## src/rtl/mem_access_unit.sv

```systemverilog
// Data-memory access stage: one bus transaction per load/store, then an aligned, extended response.
// Optional build macro MAU_MISALIGN_CHK_EN rejects misaligned half/word accesses without using the bus.
module mem_access_unit #(
   parameter int TO_W    = 8,
   parameter int TIMEOUT = 200
) (
   input  logic        clk,
   input  logic        rst_n,
   input  logic        req_valid,
   output logic        req_ready,
   input  logic        req_store,
   input  logic [2:0]  req_funct3,
   input  logic [31:0] req_addr,
   input  logic [31:0] req_wdata,
   output logic        mem_req,
   output logic        mem_we,
   output logic [31:0] mem_addr,
   output logic [3:0]  mem_be,
   output logic [31:0] mem_wdata,
   input  logic        mem_ack,
   input  logic        mem_err,
   input  logic [31:0] mem_rdata,
   output logic        resp_valid,
   output logic [31:0] resp_rdata,
   output logic        resp_err
);

   typedef enum logic [1:0] {
      S_IDLE = 2'd0,
      S_BUS  = 2'd1,
      S_RESP = 2'd2
   } state_t;

   state_t           state_q;
   logic [TO_W-1:0]  cnt_q;
   logic [1:0]       off_q;
   logic [2:0]       funct3_q;
   logic             store_q;

   logic             req_ready_q;
   logic             mem_req_q;
   logic             mem_we_q;
   logic [31:0]      mem_addr_q;
   logic [3:0]       mem_be_q;
   logic [31:0]      mem_wdata_q;
   logic             resp_valid_q;
   logic [31:0]      resp_rdata_q;
   logic             resp_err_q;

   logic [1:0]       off_d;
   logic [3:0]       be_d;
   logic [31:0]      wdata_d;
   logic             misalign_d;
   logic [7:0]       rd_byte;
   logic [15:0]      rd_half;
   logic [31:0]      load_d;
   logic             accept;
   logic             timeout_hit;

   assign off_d       = req_addr[1:0];
   assign accept      = req_valid && req_ready_q;
   assign timeout_hit = (cnt_q == TO_W'(TIMEOUT - 1));

   // Lane strobes and replicated store data for the incoming request
   always_comb begin
      be_d    = 4'b1111;
      wdata_d = req_wdata;
      case (req_funct3[1:0])
         2'd0: begin
            be_d    = 4'b0001 << off_d;
            wdata_d = {4{req_wdata[7:0]}};
         end
         2'd1: begin
            be_d    = 4'b0011 << {off_d[1], 1'b0};
            wdata_d = {2{req_wdata[15:0]}};
         end
         default: begin
            be_d    = 4'b1111;
            wdata_d = req_wdata;
         end
      endcase
   end

`ifdef MAU_MISALIGN_CHK_EN
   always_comb begin
      misalign_d = 1'b0;
      case (req_funct3[1:0])
         2'd0:    misalign_d = 1'b0;
         2'd1:    misalign_d = off_d[0];
         default: misalign_d = (off_d != 2'b00);
      endcase
   end
`else
   assign misalign_d = 1'b0;
`endif

   // Load lane select uses the offset latched at accept time
   assign rd_byte = mem_rdata[{off_q, 3'b000} +: 8];
   assign rd_half = mem_rdata[{off_q[1], 4'b0000} +: 16];

   always_comb begin
      load_d = mem_rdata;
      case (funct3_q[1:0])
         2'd0:    load_d = funct3_q[2] ? {24'b0, rd_byte} : {{24{rd_byte[7]}}, rd_byte};
         2'd1:    load_d = funct3_q[2] ? {16'b0, rd_half} : {{16{rd_half[15]}}, rd_half};
         default: load_d = mem_rdata;
      endcase
   end

   always_ff @(posedge clk or negedge rst_n) begin
      if (!rst_n) begin
         state_q      <= S_IDLE;
         cnt_q        <= '0;
         off_q        <= 2'b00;
         funct3_q     <= 3'b000;
         store_q      <= 1'b0;
         req_ready_q  <= 1'b0;
         mem_req_q    <= 1'b0;
         mem_we_q     <= 1'b0;
         mem_addr_q   <= 32'h0;
         mem_be_q     <= 4'b0000;
         mem_wdata_q  <= 32'h0;
         resp_valid_q <= 1'b0;
         resp_rdata_q <= 32'h0;
         resp_err_q   <= 1'b0;
      end else begin
         case (state_q)
            S_IDLE: begin
               req_ready_q <= 1'b1;
               if (accept) begin
                  req_ready_q <= 1'b0;
                  off_q       <= off_d;
                  funct3_q    <= req_funct3;
                  store_q     <= req_store;
                  cnt_q       <= '0;
                  if (misalign_d) begin
                     state_q      <= S_RESP;
                     resp_valid_q <= 1'b1;
                     resp_err_q   <= 1'b1;
                     resp_rdata_q <= 32'h0;
                  end else begin
                     state_q     <= S_BUS;
                     mem_req_q   <= 1'b1;
                     mem_we_q    <= req_store;
                     mem_addr_q  <= {req_addr[31:2], 2'b00};
                     mem_be_q    <= be_d;
                     mem_wdata_q <= wdata_d;
                  end
               end
            end
            S_BUS: begin
               // An ack in the final timeout cycle still completes normally
               if (mem_ack) begin
                  state_q      <= S_RESP;
                  mem_req_q    <= 1'b0;
                  resp_valid_q <= 1'b1;
                  resp_err_q   <= mem_err;
                  resp_rdata_q <= (mem_err || store_q) ? 32'h0 : load_d;
               end else if (timeout_hit) begin
                  state_q      <= S_RESP;
                  mem_req_q    <= 1'b0;
                  resp_valid_q <= 1'b1;
                  resp_err_q   <= 1'b1;
                  resp_rdata_q <= 32'h0;
               end else begin
                  cnt_q <= cnt_q + 1'b1;
               end
            end
            S_RESP: begin
               resp_valid_q <= 1'b0;
               req_ready_q  <= 1'b1;
               state_q      <= S_IDLE;
            end
            default: begin
               state_q      <= S_IDLE;
               mem_req_q    <= 1'b0;
               resp_valid_q <= 1'b0;
               req_ready_q  <= 1'b0;
            end
         endcase
      end
   end

   assign req_ready  = req_ready_q;
   assign mem_req    = mem_req_q;
   assign mem_we     = mem_we_q;
   assign mem_addr   = mem_addr_q;
   assign mem_be     = mem_be_q;
   assign mem_wdata  = mem_wdata_q;
   assign resp_valid = resp_valid_q;
   assign resp_rdata = resp_rdata_q;
   assign resp_err   = resp_err_q;

endmodule

```

## config.mk

```make
export PLATFORM = asap7
export DESIGN_NAME = mem_access_unit
export DESIGN_NICKNAME = d
export VERILOG_FILES = /design/src/rtl/mem_access_unit.sv
export SDC_FILE = /design/constraint.sdc
export NUM_CORES = 1
export LEC_CHECK = 0
export ABC_AREA = 1
export BUFFER_PORTS_ARGS = -buffer_cell BUFx4_ASAP7_75t_R
export CORE_ASPECT_RATIO = 0.7
export CORE_UTILIZATION = 55
export CORNER = BC
export CTS_BUF_LIST = BUFx4_ASAP7_75t_R
export DETAILED_ROUTE_END_ITERATION = 7
export GPL_TIMING_DRIVEN = 0
export PLACE_DENSITY = 0.93
export SETUP_SLACK_MARGIN = 2.0
export SLEW_MARGIN = 15
export SYNTH_ARGS = -nofsm -noshare
export SYNTH_HDL_FRONTEND = slang
export SYNTH_SLANG_ARGS = --single-unit
```

## constraint.sdc

```tcl
# times in ps, capacitances in fF
create_clock -name clk -period 230 [get_ports clk]
set_input_delay 11.5 -clock clk [delete_from_list [all_inputs] [get_ports clk]]
set_output_delay 11.5 -clock clk [all_outputs]
set_load 10 [all_outputs]
```

==> results of run 1 <==
[logic make-up (layout without fill, tap and decap cells)]
logic type / count (synthesis) / after routing
compound gates: 203 / 203
other cells: 2 / 120
buf+inv: 191 / 604
flops: 118 / 118
xor+xnor: 1 / 1
simple gates: 207 / 207
[layout by cell type (no fill, tap or decap), types with 2 or more instances in the layout]
cell type / netlist / routed
AND2x2: 18 / 18
AND3x1: 45 / 45
AND4x1: 7 / 7
AO21x1: 84 / 84
AO221x1: 9 / 9
AO22x1: 3 / 3
AOI211x1: 7 / 7
AOI21x1: 7 / 7
AOI22x1: 4 / 4
BUFx2: 30 / 204
BUFx3: 8 / 8
BUFx4: 0 / 224
BUFx4f: 4 / 4
BUFx6f: 4 / 4
DFFASRHQNx1: 118 / 118
INVx1: 140 / 140
INVx2: 4 / 9
INVx3: 1 / 3
INVx4: 0 / 6
NAND2x1: 85 / 85
NAND2x2: 2 / 2
NAND3x1: 2 / 2
NOR2x1: 26 / 26
NOR2x2: 2 / 2
NOR3x1: 17 / 17
OA21x2: 17 / 17
OA22x2: 9 / 9
OAI21x1: 61 / 61
TIEHIx1: 1 / 118
TIELOx1: 1 / 2
[state kept, by name, summed over array words and instances (netlist names)]
name        count
mem_we          1
resp_err        1
resp_valid      1
resp_rdata     32
mem_addr       30
mem_req         1
mem_wdata      32
req_ready       1
funct3_q        3
off_q           2
cnt_q           8
state_q         2
mem_be          4
[through the flow]
step | total power, uW | instance area (um2) | util [%] | hold WS (ps) | instances
2_1_floorplan | 4030 | 102 | - | -5.40 | 840
3_3_place_gp | 4860 | 126 | 73.7 | 33.3 | 1127
3_5_place_dp | 4900 | 126 | 73.7 | 33.4 | 1127
4_1_cts | 5520 | 141 | 82.5 | 0.0187 | 1327
5_1_grt | 5720 | 142 | 82.9 | -0.919 | 1333
6_report | 5590 | 142 | 82.9 | -0.451 | 1333
[worst min-delay path by stage]
stage | from | end | slack, ps | depth (start not counted)
6_report | rst_n | mem_wdata[13] | -0.5 | 4
3_3_place_gp | req_wdata[22] | mem_wdata[22] | 33 | 2
5_1_grt | rst_n | mem_wdata[14] | -0.9 | 4
2_1_floorplan | rst_n | cnt_q[0] | -5 | 0
4_1_cts | req_wdata[13] | mem_wdata[29] | 0.02 | 4
3_5_place_dp | req_wdata[21] | mem_wdata[21] | 33 | 2
[layout make-up]
class	count	area [um2]	area share (%)
flip-flops and latches	118	44.7	31.6
clock inverters	14	1.06	0.751
inverters	145	6.43	4.54
tie cells	120	5.25	3.70
clock buffers	17	1.74	1.22
well taps	80	2.33	1.65
plain buffers	46	3.94	2.78
repair buffers	382	34.1	24.1
multi-input cells	411	42.1	29.7
[worst reg2reg max path, stage delays in order, from the launching register on]
cell	delay, ps
DFFASRHQNx1	58
AND2x2	28
NAND2x1	16
BUFx3	24
BUFx2	33
AO221x1	26
BUFx2	13
[per-layer routing]
| layer | up-vias | global-route usage (%) | share of wire (%) |
|---|---|---|---|
| M5 | 0 | 5.31 | 5.2 |
| M1 | 3228 | - | - |
| M6 | 0 | 0 | 0 |
| M3 | 945 | 30.1 | 50 |
| M2 | 4616 | 30.7 | 30 |
| M7 | - | 0 | 0 |
| M4 | 174 | 5.80 | 15 |
[power by group]
group / switching (uW) / internal [uW]
clock network: 321 / 205
logic: 2370 / 1320
registers: 157 / 1210
[what timing repair did]
| item | in CTS | in global routing |
|---|---|---|
| gates resized for setup | 0 | 0 |
| hold endpoints to repair | 106 | 57 |
| setup buffers | 0 | 0 |
| hold buffers | 169 | 5 |
==> flow_summary.json, run 1 <==
{
  "dp.final_hpwl_um": 1870,
  "end_kind": "flop",
  "rrSetupSlack_ps": 20,
  "crit_top_cell": "BUFx2",
  "avgSynthCellArea_um2": 0.135,
  "synthTopCellsByArea": "DFFASRHQNx1 46%, NAND2x1 7.6%, AO21x1 7.6%",
  "grt_pass1_wl_um": 4400,
  "dr_wl_m3_um": 1440,
  "tightest_slew_ps": 128,
  "crit_start": "state_q[0]",
  "endpoint": "mem_wdata[16]",
  "cts_root_buf": "BUFx4",
  "diodes": 0,
  "drive_gt1_share_pct": 41.1,
  "crit_fanout": 10,
  "path_cells": "AND2x2, NAND2x1, BUFx3, BUFx2, AO221x1, BUFx2",
  "wl_m4_um": 434,
  "max-slew-margin-rel_pct": 59.9,
  "cts_tree": "done",
  "slowest_delay_ps": 58,
  "cts_buffers": 17,
  "dr.pass1.iters": 4,
  "post-route-period-util_pct": 91.5,
  "leakage_uw": 0.0719,
  "setup_tns_ps": 0,
  "drt-m2-wl_um": 851,
  "synth_top_area_share_pct": 46.0,
  "yosys_warnings": 1,
  "vias": 8963,
  "core_area_um2": 171,
  "async_flop_share_pct": 100,
  "start_util_pct": 56.9,
  "synth_top_area_cell": "DFFASRHQNx1",
  "min_path_type": "input port to async pin",
  "drtAntennaViolNets": 0,
  "ys_seq_elements": 118,
  "path_depth": 6,
  "die_y_um": 13.1,
  "startpoint_type": "flop",
  "ir_drop_mv": 24.7,
  "status": "finished with violations",
  "period_needed_ps": 210,
  "synth_xor_area_share_pct": 0.165,
  "grt_usage_pct": 14.6,
  "synthCells": 722,
  "path_buf_inv": 3,
  "timing.fmax_ghz": 4.75,
  "grt_pass1_vias": 8526,
  "wl_per_cell_um": 2.16,
  "yosys_most_used_dff": "DFFASRHQNx1",
  "r2r-start": "state_q[0]",
  "cts.clk_slew.worst_paths_ps": 19,
  "clkLatencyLatePin_ps": 55,
  "clock_sinks": 118,
  "drt_iter0_markers": 175,
  "crit_type": "flop to flop",
  "hold_viol": 1,
  "grt_overflow": 0,
  "grt_max_degree": 119,
  "cpLargestDelayFamily": "buffers and inverters",
  "slew_violations": 0,
  "crit_slowest_cell": "DFFASRHQNx1",
  "n_fill_cell": 653,
  "syn_area_um2": 97.3,
  "layout.nets": 1346,
  "place_ws_ps": 25.9,
  "synthAdderAreaFrac_pct": 0,
  "htree_num_levels": 4,
  "rows": 40,
  "power.density_nw_per_um2": 39400,
  "synth_simple_gate_area_share_pct": 20.4,
  "die_area_um2": 235,
  "violations": "negative hold slack",
  "skew_ps": 4.04,
  "fin_ws_ps": 19.5,
  "ys_seq_area_share_pct": 46.0,
  "ys_types": 34,
  "cts_buffer_depth": 2,
  "arrival_ps": 252,
  "setup_viol": 0,
  "rsz0062_at_grt": "false",
  "gp_congestion": 0.591,
  "synth_most_common_cell": "INVx1",
  "synth_comb_area_leader": "compound AO/OA/AOI/OAI gates",
  "io_pins": 210,
  "dieWidth_um": 17.9,
  "cap_violations": 0,
  "finalWirelength_um": 2880,
  "hold_ws_ps": -0.451,
  "crit_required_ps": 271,
  "yosys-top-cells-count": "140 x INVx1, 118 x DFFASRHQNx1, 85 x NAND2x1",
  "io_buffers": 207,
  "routed_via_density": 6.72,
  "drcViolationCount": 0,
  "reg2regPathDepth": 6,
  "syn_to_final_growth_pct": 45.7,
  "r2r-end": "mem_wdata[16]",
  "synth-compound-area-share_pct": 22.7
}
(Power assumes the default switching activity.)
==> inputs of run 2 (changes only) <==
Settings changed: BUFFER_PORTS_ARGS -buffer_cell BUFx4_ASAP7_75t_R to -buffer_cell BUFx3_ASAP7_75t_R, HOLD_SLACK_MARGIN set to 3.0.
==> run 2 against run 1 <==
The run now ends clean. Sequential share of layout area is 0.82 points lower. Total power grew 1.5%. Sequential power barely moved. Global-route usage is 1.2 points higher. Sequential cell count unchanged. Critical endpoint unchanged. Clock power up 8.5%. Highest routed layer unchanged. Count of clock-buffer cells in the layout increased by 1. First-iteration DRC count rose by 26%.
==> flow_summary.json, run 2 (synthesis gave the netlist of run 1 again) <==
{
  "status": "complete, no violations",
  "dp.final_hpwl_um": 1910,
  "gp_congestion": 0.591,
  "tightest_slew_ps": 160,
  "grt_pass1_vias": 9035,
  "slowest_delay_ps": 58,
  "skew_ps": 3.78,
  "crit_top_cell": "BUFx2",
  "r2r-start": "state_q[0]",
  "drt-m2-wl_um": 871,
  "endpoint": "mem_wdata[16]",
  "path_depth": 6,
  "crit_type": "flop to flop",
  "p_sw_uw": 2940,
  "p_int_uw": 2730,
  "cts_tree": "done",
  "design_area_um2": 145,
  "placed_area_um2": 124,
  "die_area_um2": 235,
  "final_util_pct": 85.1,
  "end_kind": "flop",
  "p_comb_share_pct": 65.8,
  "io_pins": 210,
  "dieWidth_um": 17.9,
  "cts_buffers": 17,
  "clkLatencyLatePin_ps": 55,
  "timing.fmax_ghz": 4.69,
  "layout_commonest_cell": "BUFx2",
  "min_path_type": "input port to flop",
  "die_y_um": 13.1,
  "drcViolationCount": 0,
  "finalWirelength_um": 3140,
  "setup_tns_ps": 0,
  "cpLargestDelayFamily": "buffers and inverters",
  "layout.nets": 1432,
  "startpoint_type": "flop",
  "reg2regPathDepth": 6,
  "rows": 40,
  "setup_viol": 0,
  "grt_pass1_wl_um": 4720,
  "dr_wl_m3_um": 1590,
  "drtAntennaViolNets": 0,
  "final_cell_mix": "288 x BUFx2, 216 x BUFx3, 140 x INVx1",
  "drive_gt1_share_pct": 44.9,
  "max-slew-margin-rel_pct": 50.1,
  "crit_required_ps": 271,
  "grt_usage_pct": 15.8,
  "crit_fanout": 10,
  "swShare_pct": 51.9,
  "grt_overflow": 0,
  "period_needed_ps": 213,
  "clock_sinks": 118,
  "drt_iter0_markers": 220,
  "cts_buffer_depth": 2,
  "cap_violations": 0,
  "multi_input_area_um2": 42.1,
  "clkPwrFrac_pct": 10.1,
  "slew_violations": 0,
  "arrival_ps": 255,
  "path_cells": "AND2x2, NAND2x1, BUFx3, BUFx2, AO221x1, BUFx2",
  "diodes": 0,
  "htree_num_levels": 4,
  "regArea_um2": 44.7,
  "leakage_uw": 0.0750,
  "path_buf_inv": 3,
  "power.density_nw_per_um2": 39000,
  "ir_drop_mv": 25.7,
  "crit_start": "state_q[0]",
  "wl_per_cell_um": 2.21,
  "n_fill_cell": 571,
  "grt_max_degree": 45,
  "rrSetupSlack_ps": 17,
  "hold_viol": 0,
  "start_util_pct": 56.9,
  "io_buffers": 207,
  "post_cts_resized": 0,
  "wl_m4_um": 506,
  "core_area_um2": 171,
  "dr.pass1.iters": 4,
  "crit_slowest_cell": "DFFASRHQNx1",
  "post-route-period-util_pct": 92.8,
  "cts.clk_slew.worst_paths_ps": 21,
  "vias": 9754,
  "syn_to_final_growth_pct": 49.5,
  "r2r-end": "mem_wdata[16]",
  "rsz0062_at_grt": "false",
  "p_seq_share_pct": 24.1,
  "min_path_cells": 6,
  "routed_via_density": 6.87,
  "cts_root_buf": "BUFx4"
}
-- run 2: cell count changes in the layout (fill, tap and decap cells not counted) --
| cell | delta |
|---|---|
| BUFx4 | -206 |
| BUFx16f | +1 |
| BUFx2 | +84 |
| INVx3 | +1 |
| INVx4 | -4 |
| BUFx3 | +208 |
| INVx5 | +6 |
| INVx2 | -3 |
-- run 2: final cells by class --
| type | instances | share of cell area (%) |
|---|---|---|
| inverter | 145 | 4.42 |
| buffer | 46 | 2.71 |
| timing repair buffer | 468 | 25.9 |
| clock buffer | 18 | 1.26 |
| tie | 120 | 3.61 |
| multi-input combinational | 411 | 28.9 |
| sequential | 118 | 30.7 |
| tap | 80 | 1.60 |
| clock inverter | 14 | 0.842 |
-- run 2: power by group through the flow --
stage | clock network, uW | registers, uW | logic [uW]
global route | 595 | 1380 | 3820
detailed placement | 0 | 1380 | 3440
CTS | 560 | 1360 | 3630
floorplan | 0 | 1360 | 2670
global placement | 0 | 1370 | 3410
finish | 572 | 1370 | 3730
-- run 2: metrics by stage --
step	cells	hold slack (ps)	setup slack [ps]	total power, uW
3_3_place_gp	1127	26.9	24.5	4780
3_5_place_dp	1129	27.0	24.8	4820
2_1_floorplan	840	-5.40	41.0	4030
4_1_cts	1395	-11.1	11.9	5550
5_1_grt	1420	2.59	13.1	5790
6_report	1420	4.10	16.6	5670
-- run 2: worst min path at each step --
stage | end | from
after floorplan | cnt_q[0] | rst_n
after global routing | resp_rdata[1] | mem_rdata[1]
after CTS | resp_rdata[13] | mem_rdata[13]
after global placement | mem_wdata[20] | req_wdata[20]
final | resp_rdata[1] | mem_rdata[1]
after detailed placement | mem_wdata[18] | req_wdata[18]
-- run 2: worst reg2reg max path: cells and delay by family, from the launching register on --
family | cells | stage delay (ps)
flip-flops | 1 | 58
AND/OR/NAND/NOR | 2 | 44
AO/OA/AOI/OAI | 1 | 27
buffers and inverters | 3 | 71
-- run 2: per-layer routing --
metal  share of wire (%)  GRT usage, %
M2                    28          32.6
M3                    51          33.7
M4                    16          5.14
M5                   5.7          5.87
M6                     0             0
M7                     0             0
-- run 2: what timing repair did --
action | in CTS | in global routing
setup buffers | 0 | 1
setup endpoints to repair | 0 | 1
endpoints found under the hold margin | 157 | 20
hold buffers | 234 | 24
==> inputs of run 3 (changes only) <==
Settings changed: CELL_PAD_IN_SITES_DETAIL_PLACEMENT set to 0, CELL_PAD_IN_SITES_GLOBAL_PLACEMENT set to 2, CORE_UTILIZATION 55 to 35.
==> run 3 against run 2 <==
Wire length decreased by 12%. Largest power group unchanged. Cell count increased by 1.5%. Critical path depth increased by 3. Non-clock buffer count increased by 2. Count of clock-buffer cells in the layout increased by 3. Worst setup slack got worse by 6.0 ps. Global-route usage decreased by 6.3 points. Maximum frequency decreased by 2.7%.
==> flow_summary.json, run 3 (synthesis gave the netlist of run 1 again) <==
{
  "status": "complete, no violations",
  "leakage_uw": 0.0747,
  "crit_start": "state_q[1]",
  "finalWirelength_um": 2770,
  "cap_violations": 0,
  "htree_num_levels": 4,
  "post-route-period-util_pct": 95.4,
  "min_path_type": "input port to flop",
  "io_pins": 210,
  "crit_required_ps": 271,
  "layout.nets": 1434,
  "wl_per_cell_um": 1.92,
  "io_buffers": 207,
  "rows": 51,
  "gp_congestion": 0.547,
  "cts_tree": "done",
  "wl_m4_um": 266,
  "grt_overflow": 0,
  "cts_root_buf": "BUFx4",
  "drtAntennaViolNets": 0,
  "cts_setup_buffers": 0,
  "period_needed_ps": 219,
  "rsz0062_at_grt": "false",
  "ir_drop_mv": 9.99,
  "syn_to_final_growth_pct": 49.9,
  "dieWidth_um": 21.9,
  "post_cts_resized": 0,
  "setup_viol": 0,
  "cts_buffer_depth": 2,
  "end_kind": "flop",
  "design_area_um2": 146,
  "final_cell_mix": "291 x BUFx2, 215 x BUFx3, 140 x INVx1",
  "cts.clk_slew.worst_paths_ps": 17,
  "max-slew-margin-rel_pct": 55.6,
  "rrSetupSlack_ps": 11,
  "arrival_ps": 260,
  "layout_commonest_cell": "BUFx2",
  "grt_pass1_vias": 8204,
  "grt_max_degree": 46,
  "grt_pass1_wl_um": 4190,
  "grt_usage_pct": 9.52,
  "drt_iter0_markers": 159,
  "power.density_nw_per_um2": 37900,
  "core_area_um2": 274,
  "reg2regPathDepth": 9,
  "routed_via_density": 6.22,
  "crit_type": "flop to flop",
  "crit_fanout": 10,
  "r2r-start": "state_q[1]",
  "die_y_um": 15.9,
  "endpoint": "resp_rdata[3]",
  "drive_gt1_share_pct": 44.9,
  "placed_area_um2": 124,
  "cts_buffers": 17,
  "timing.fmax_ghz": 4.56,
  "start_util_pct": 35.6,
  "n_fill_cell": 1483,
  "hold_viol": 0,
  "clkLatencyLatePin_ps": 54,
  "tightest_slew_ps": 142,
  "die_area_um2": 350,
  "dp.final_hpwl_um": 2050,
  "drt-m2-wl_um": 1120,
  "dr.pass1.iters": 4,
  "setup_tns_ps": 0,
  "clock_sinks": 118,
  "r2r-end": "resp_rdata[3]",
  "dr_wl_m3_um": 1230,
  "diodes": 0,
  "slew_violations": 0,
  "skew_ps": 3.66,
  "drcViolationCount": 0,
  "startpoint_type": "flop",
  "vias": 8967
}
-- run 3: cell types whose count changed in the layout (fill, tap and decap cells not counted) --
| cell | delta |
|---|---|
| BUFx2 | +3 |
| INVx2 | +4 |
| INVx5 | -7 |
| BUFx3 | -1 |
| BUFx4 | +3 |
| INVx3 | -2 |
| INVx4 | -1 |
-- run 3: per-layer routing --
layer	track usage (%)	up-vias	share of wire, %
M1	-	3402	-
M2	23.3	4814	40
M3	17.3	590	45
M4	3.28	159	9.6
M5	2.96	2	5.5
M6	0	0	0
M7	0	-	0
-- run 3: timing repair --
| item | CTS | global route |
|---|---|---|
| setup endpoints to repair | 0 | 0 |
| hold endpoints to repair | 147 | 27 |
| hold buffers | 237 | 24 |
-- run 3: through the flow --
stage	cells	setup slack (ps)	hold WS [ps]	total power [uW]	util [%]
after floorplan	840	41.0	-5.40	4030	-
after global placement	1149	24.3	26.9	4820	45.1
after detailed placement	1151	22.9	27.1	4840	45.4
after CTS	1417	12.2	-10.5	5530	52.7
after global routing	1441	4.17	3.41	5690	53.3
final	1441	10.6	4.11	5520	53.3
-- run 3: layout make-up --
class	count	area, um2	area share (%)
Timing Repair Buffer	470	37.8	25.9
Tap cell	102	2.97	2.04
Tie cell	120	5.25	3.60
Multi-Input combinational cell	411	42.1	28.9
Inverter	145	6.43	4.41
Clock inverter	8	0.510	0.350
Sequential cell	118	44.7	30.7
Buffer	46	3.94	2.70
Clock buffer	21	2.14	1.47
-- run 3: worst max-delay path: stages (launching register included) --
cell and delay [ps]:
DFFASRHQNx1 55, INVx2 13, OR4x1 25, BUFx3 21, NOR2x2 17, INVx3 10
BUFx4f 21, AO21x1 18, BUFx2 14, OAI21x1 5
-- run 3: how the worst min path moves through the flow --
| stage | from | endpoint | slack [ps] | cells past startpoint |
|---|---|---|---|---|
| final | mem_rdata[5] | resp_rdata[5] | 4 | 6 |
| after global routing | mem_rdata[4] | resp_rdata[4] | 3 | 6 |
| after CTS | mem_rdata[1] | resp_rdata[1] | -11 | 5 |
| after detailed placement | req_wdata[18] | mem_wdata[18] | 27 | 2 |
| after global placement | req_wdata[22] | mem_wdata[22] | 27 | 2 |
| after floorplan | rst_n | cnt_q[0] | -5 | 0 |
-- run 3: where the power goes --
part | switching [uW] | total, uW | internal, uW
Sequential | 144 | 1360 | 1210
Clock | 288 | 516 | 228
Combinational | 2360 | 3650 | 1290
Total | 2790 | 5520 | 2730
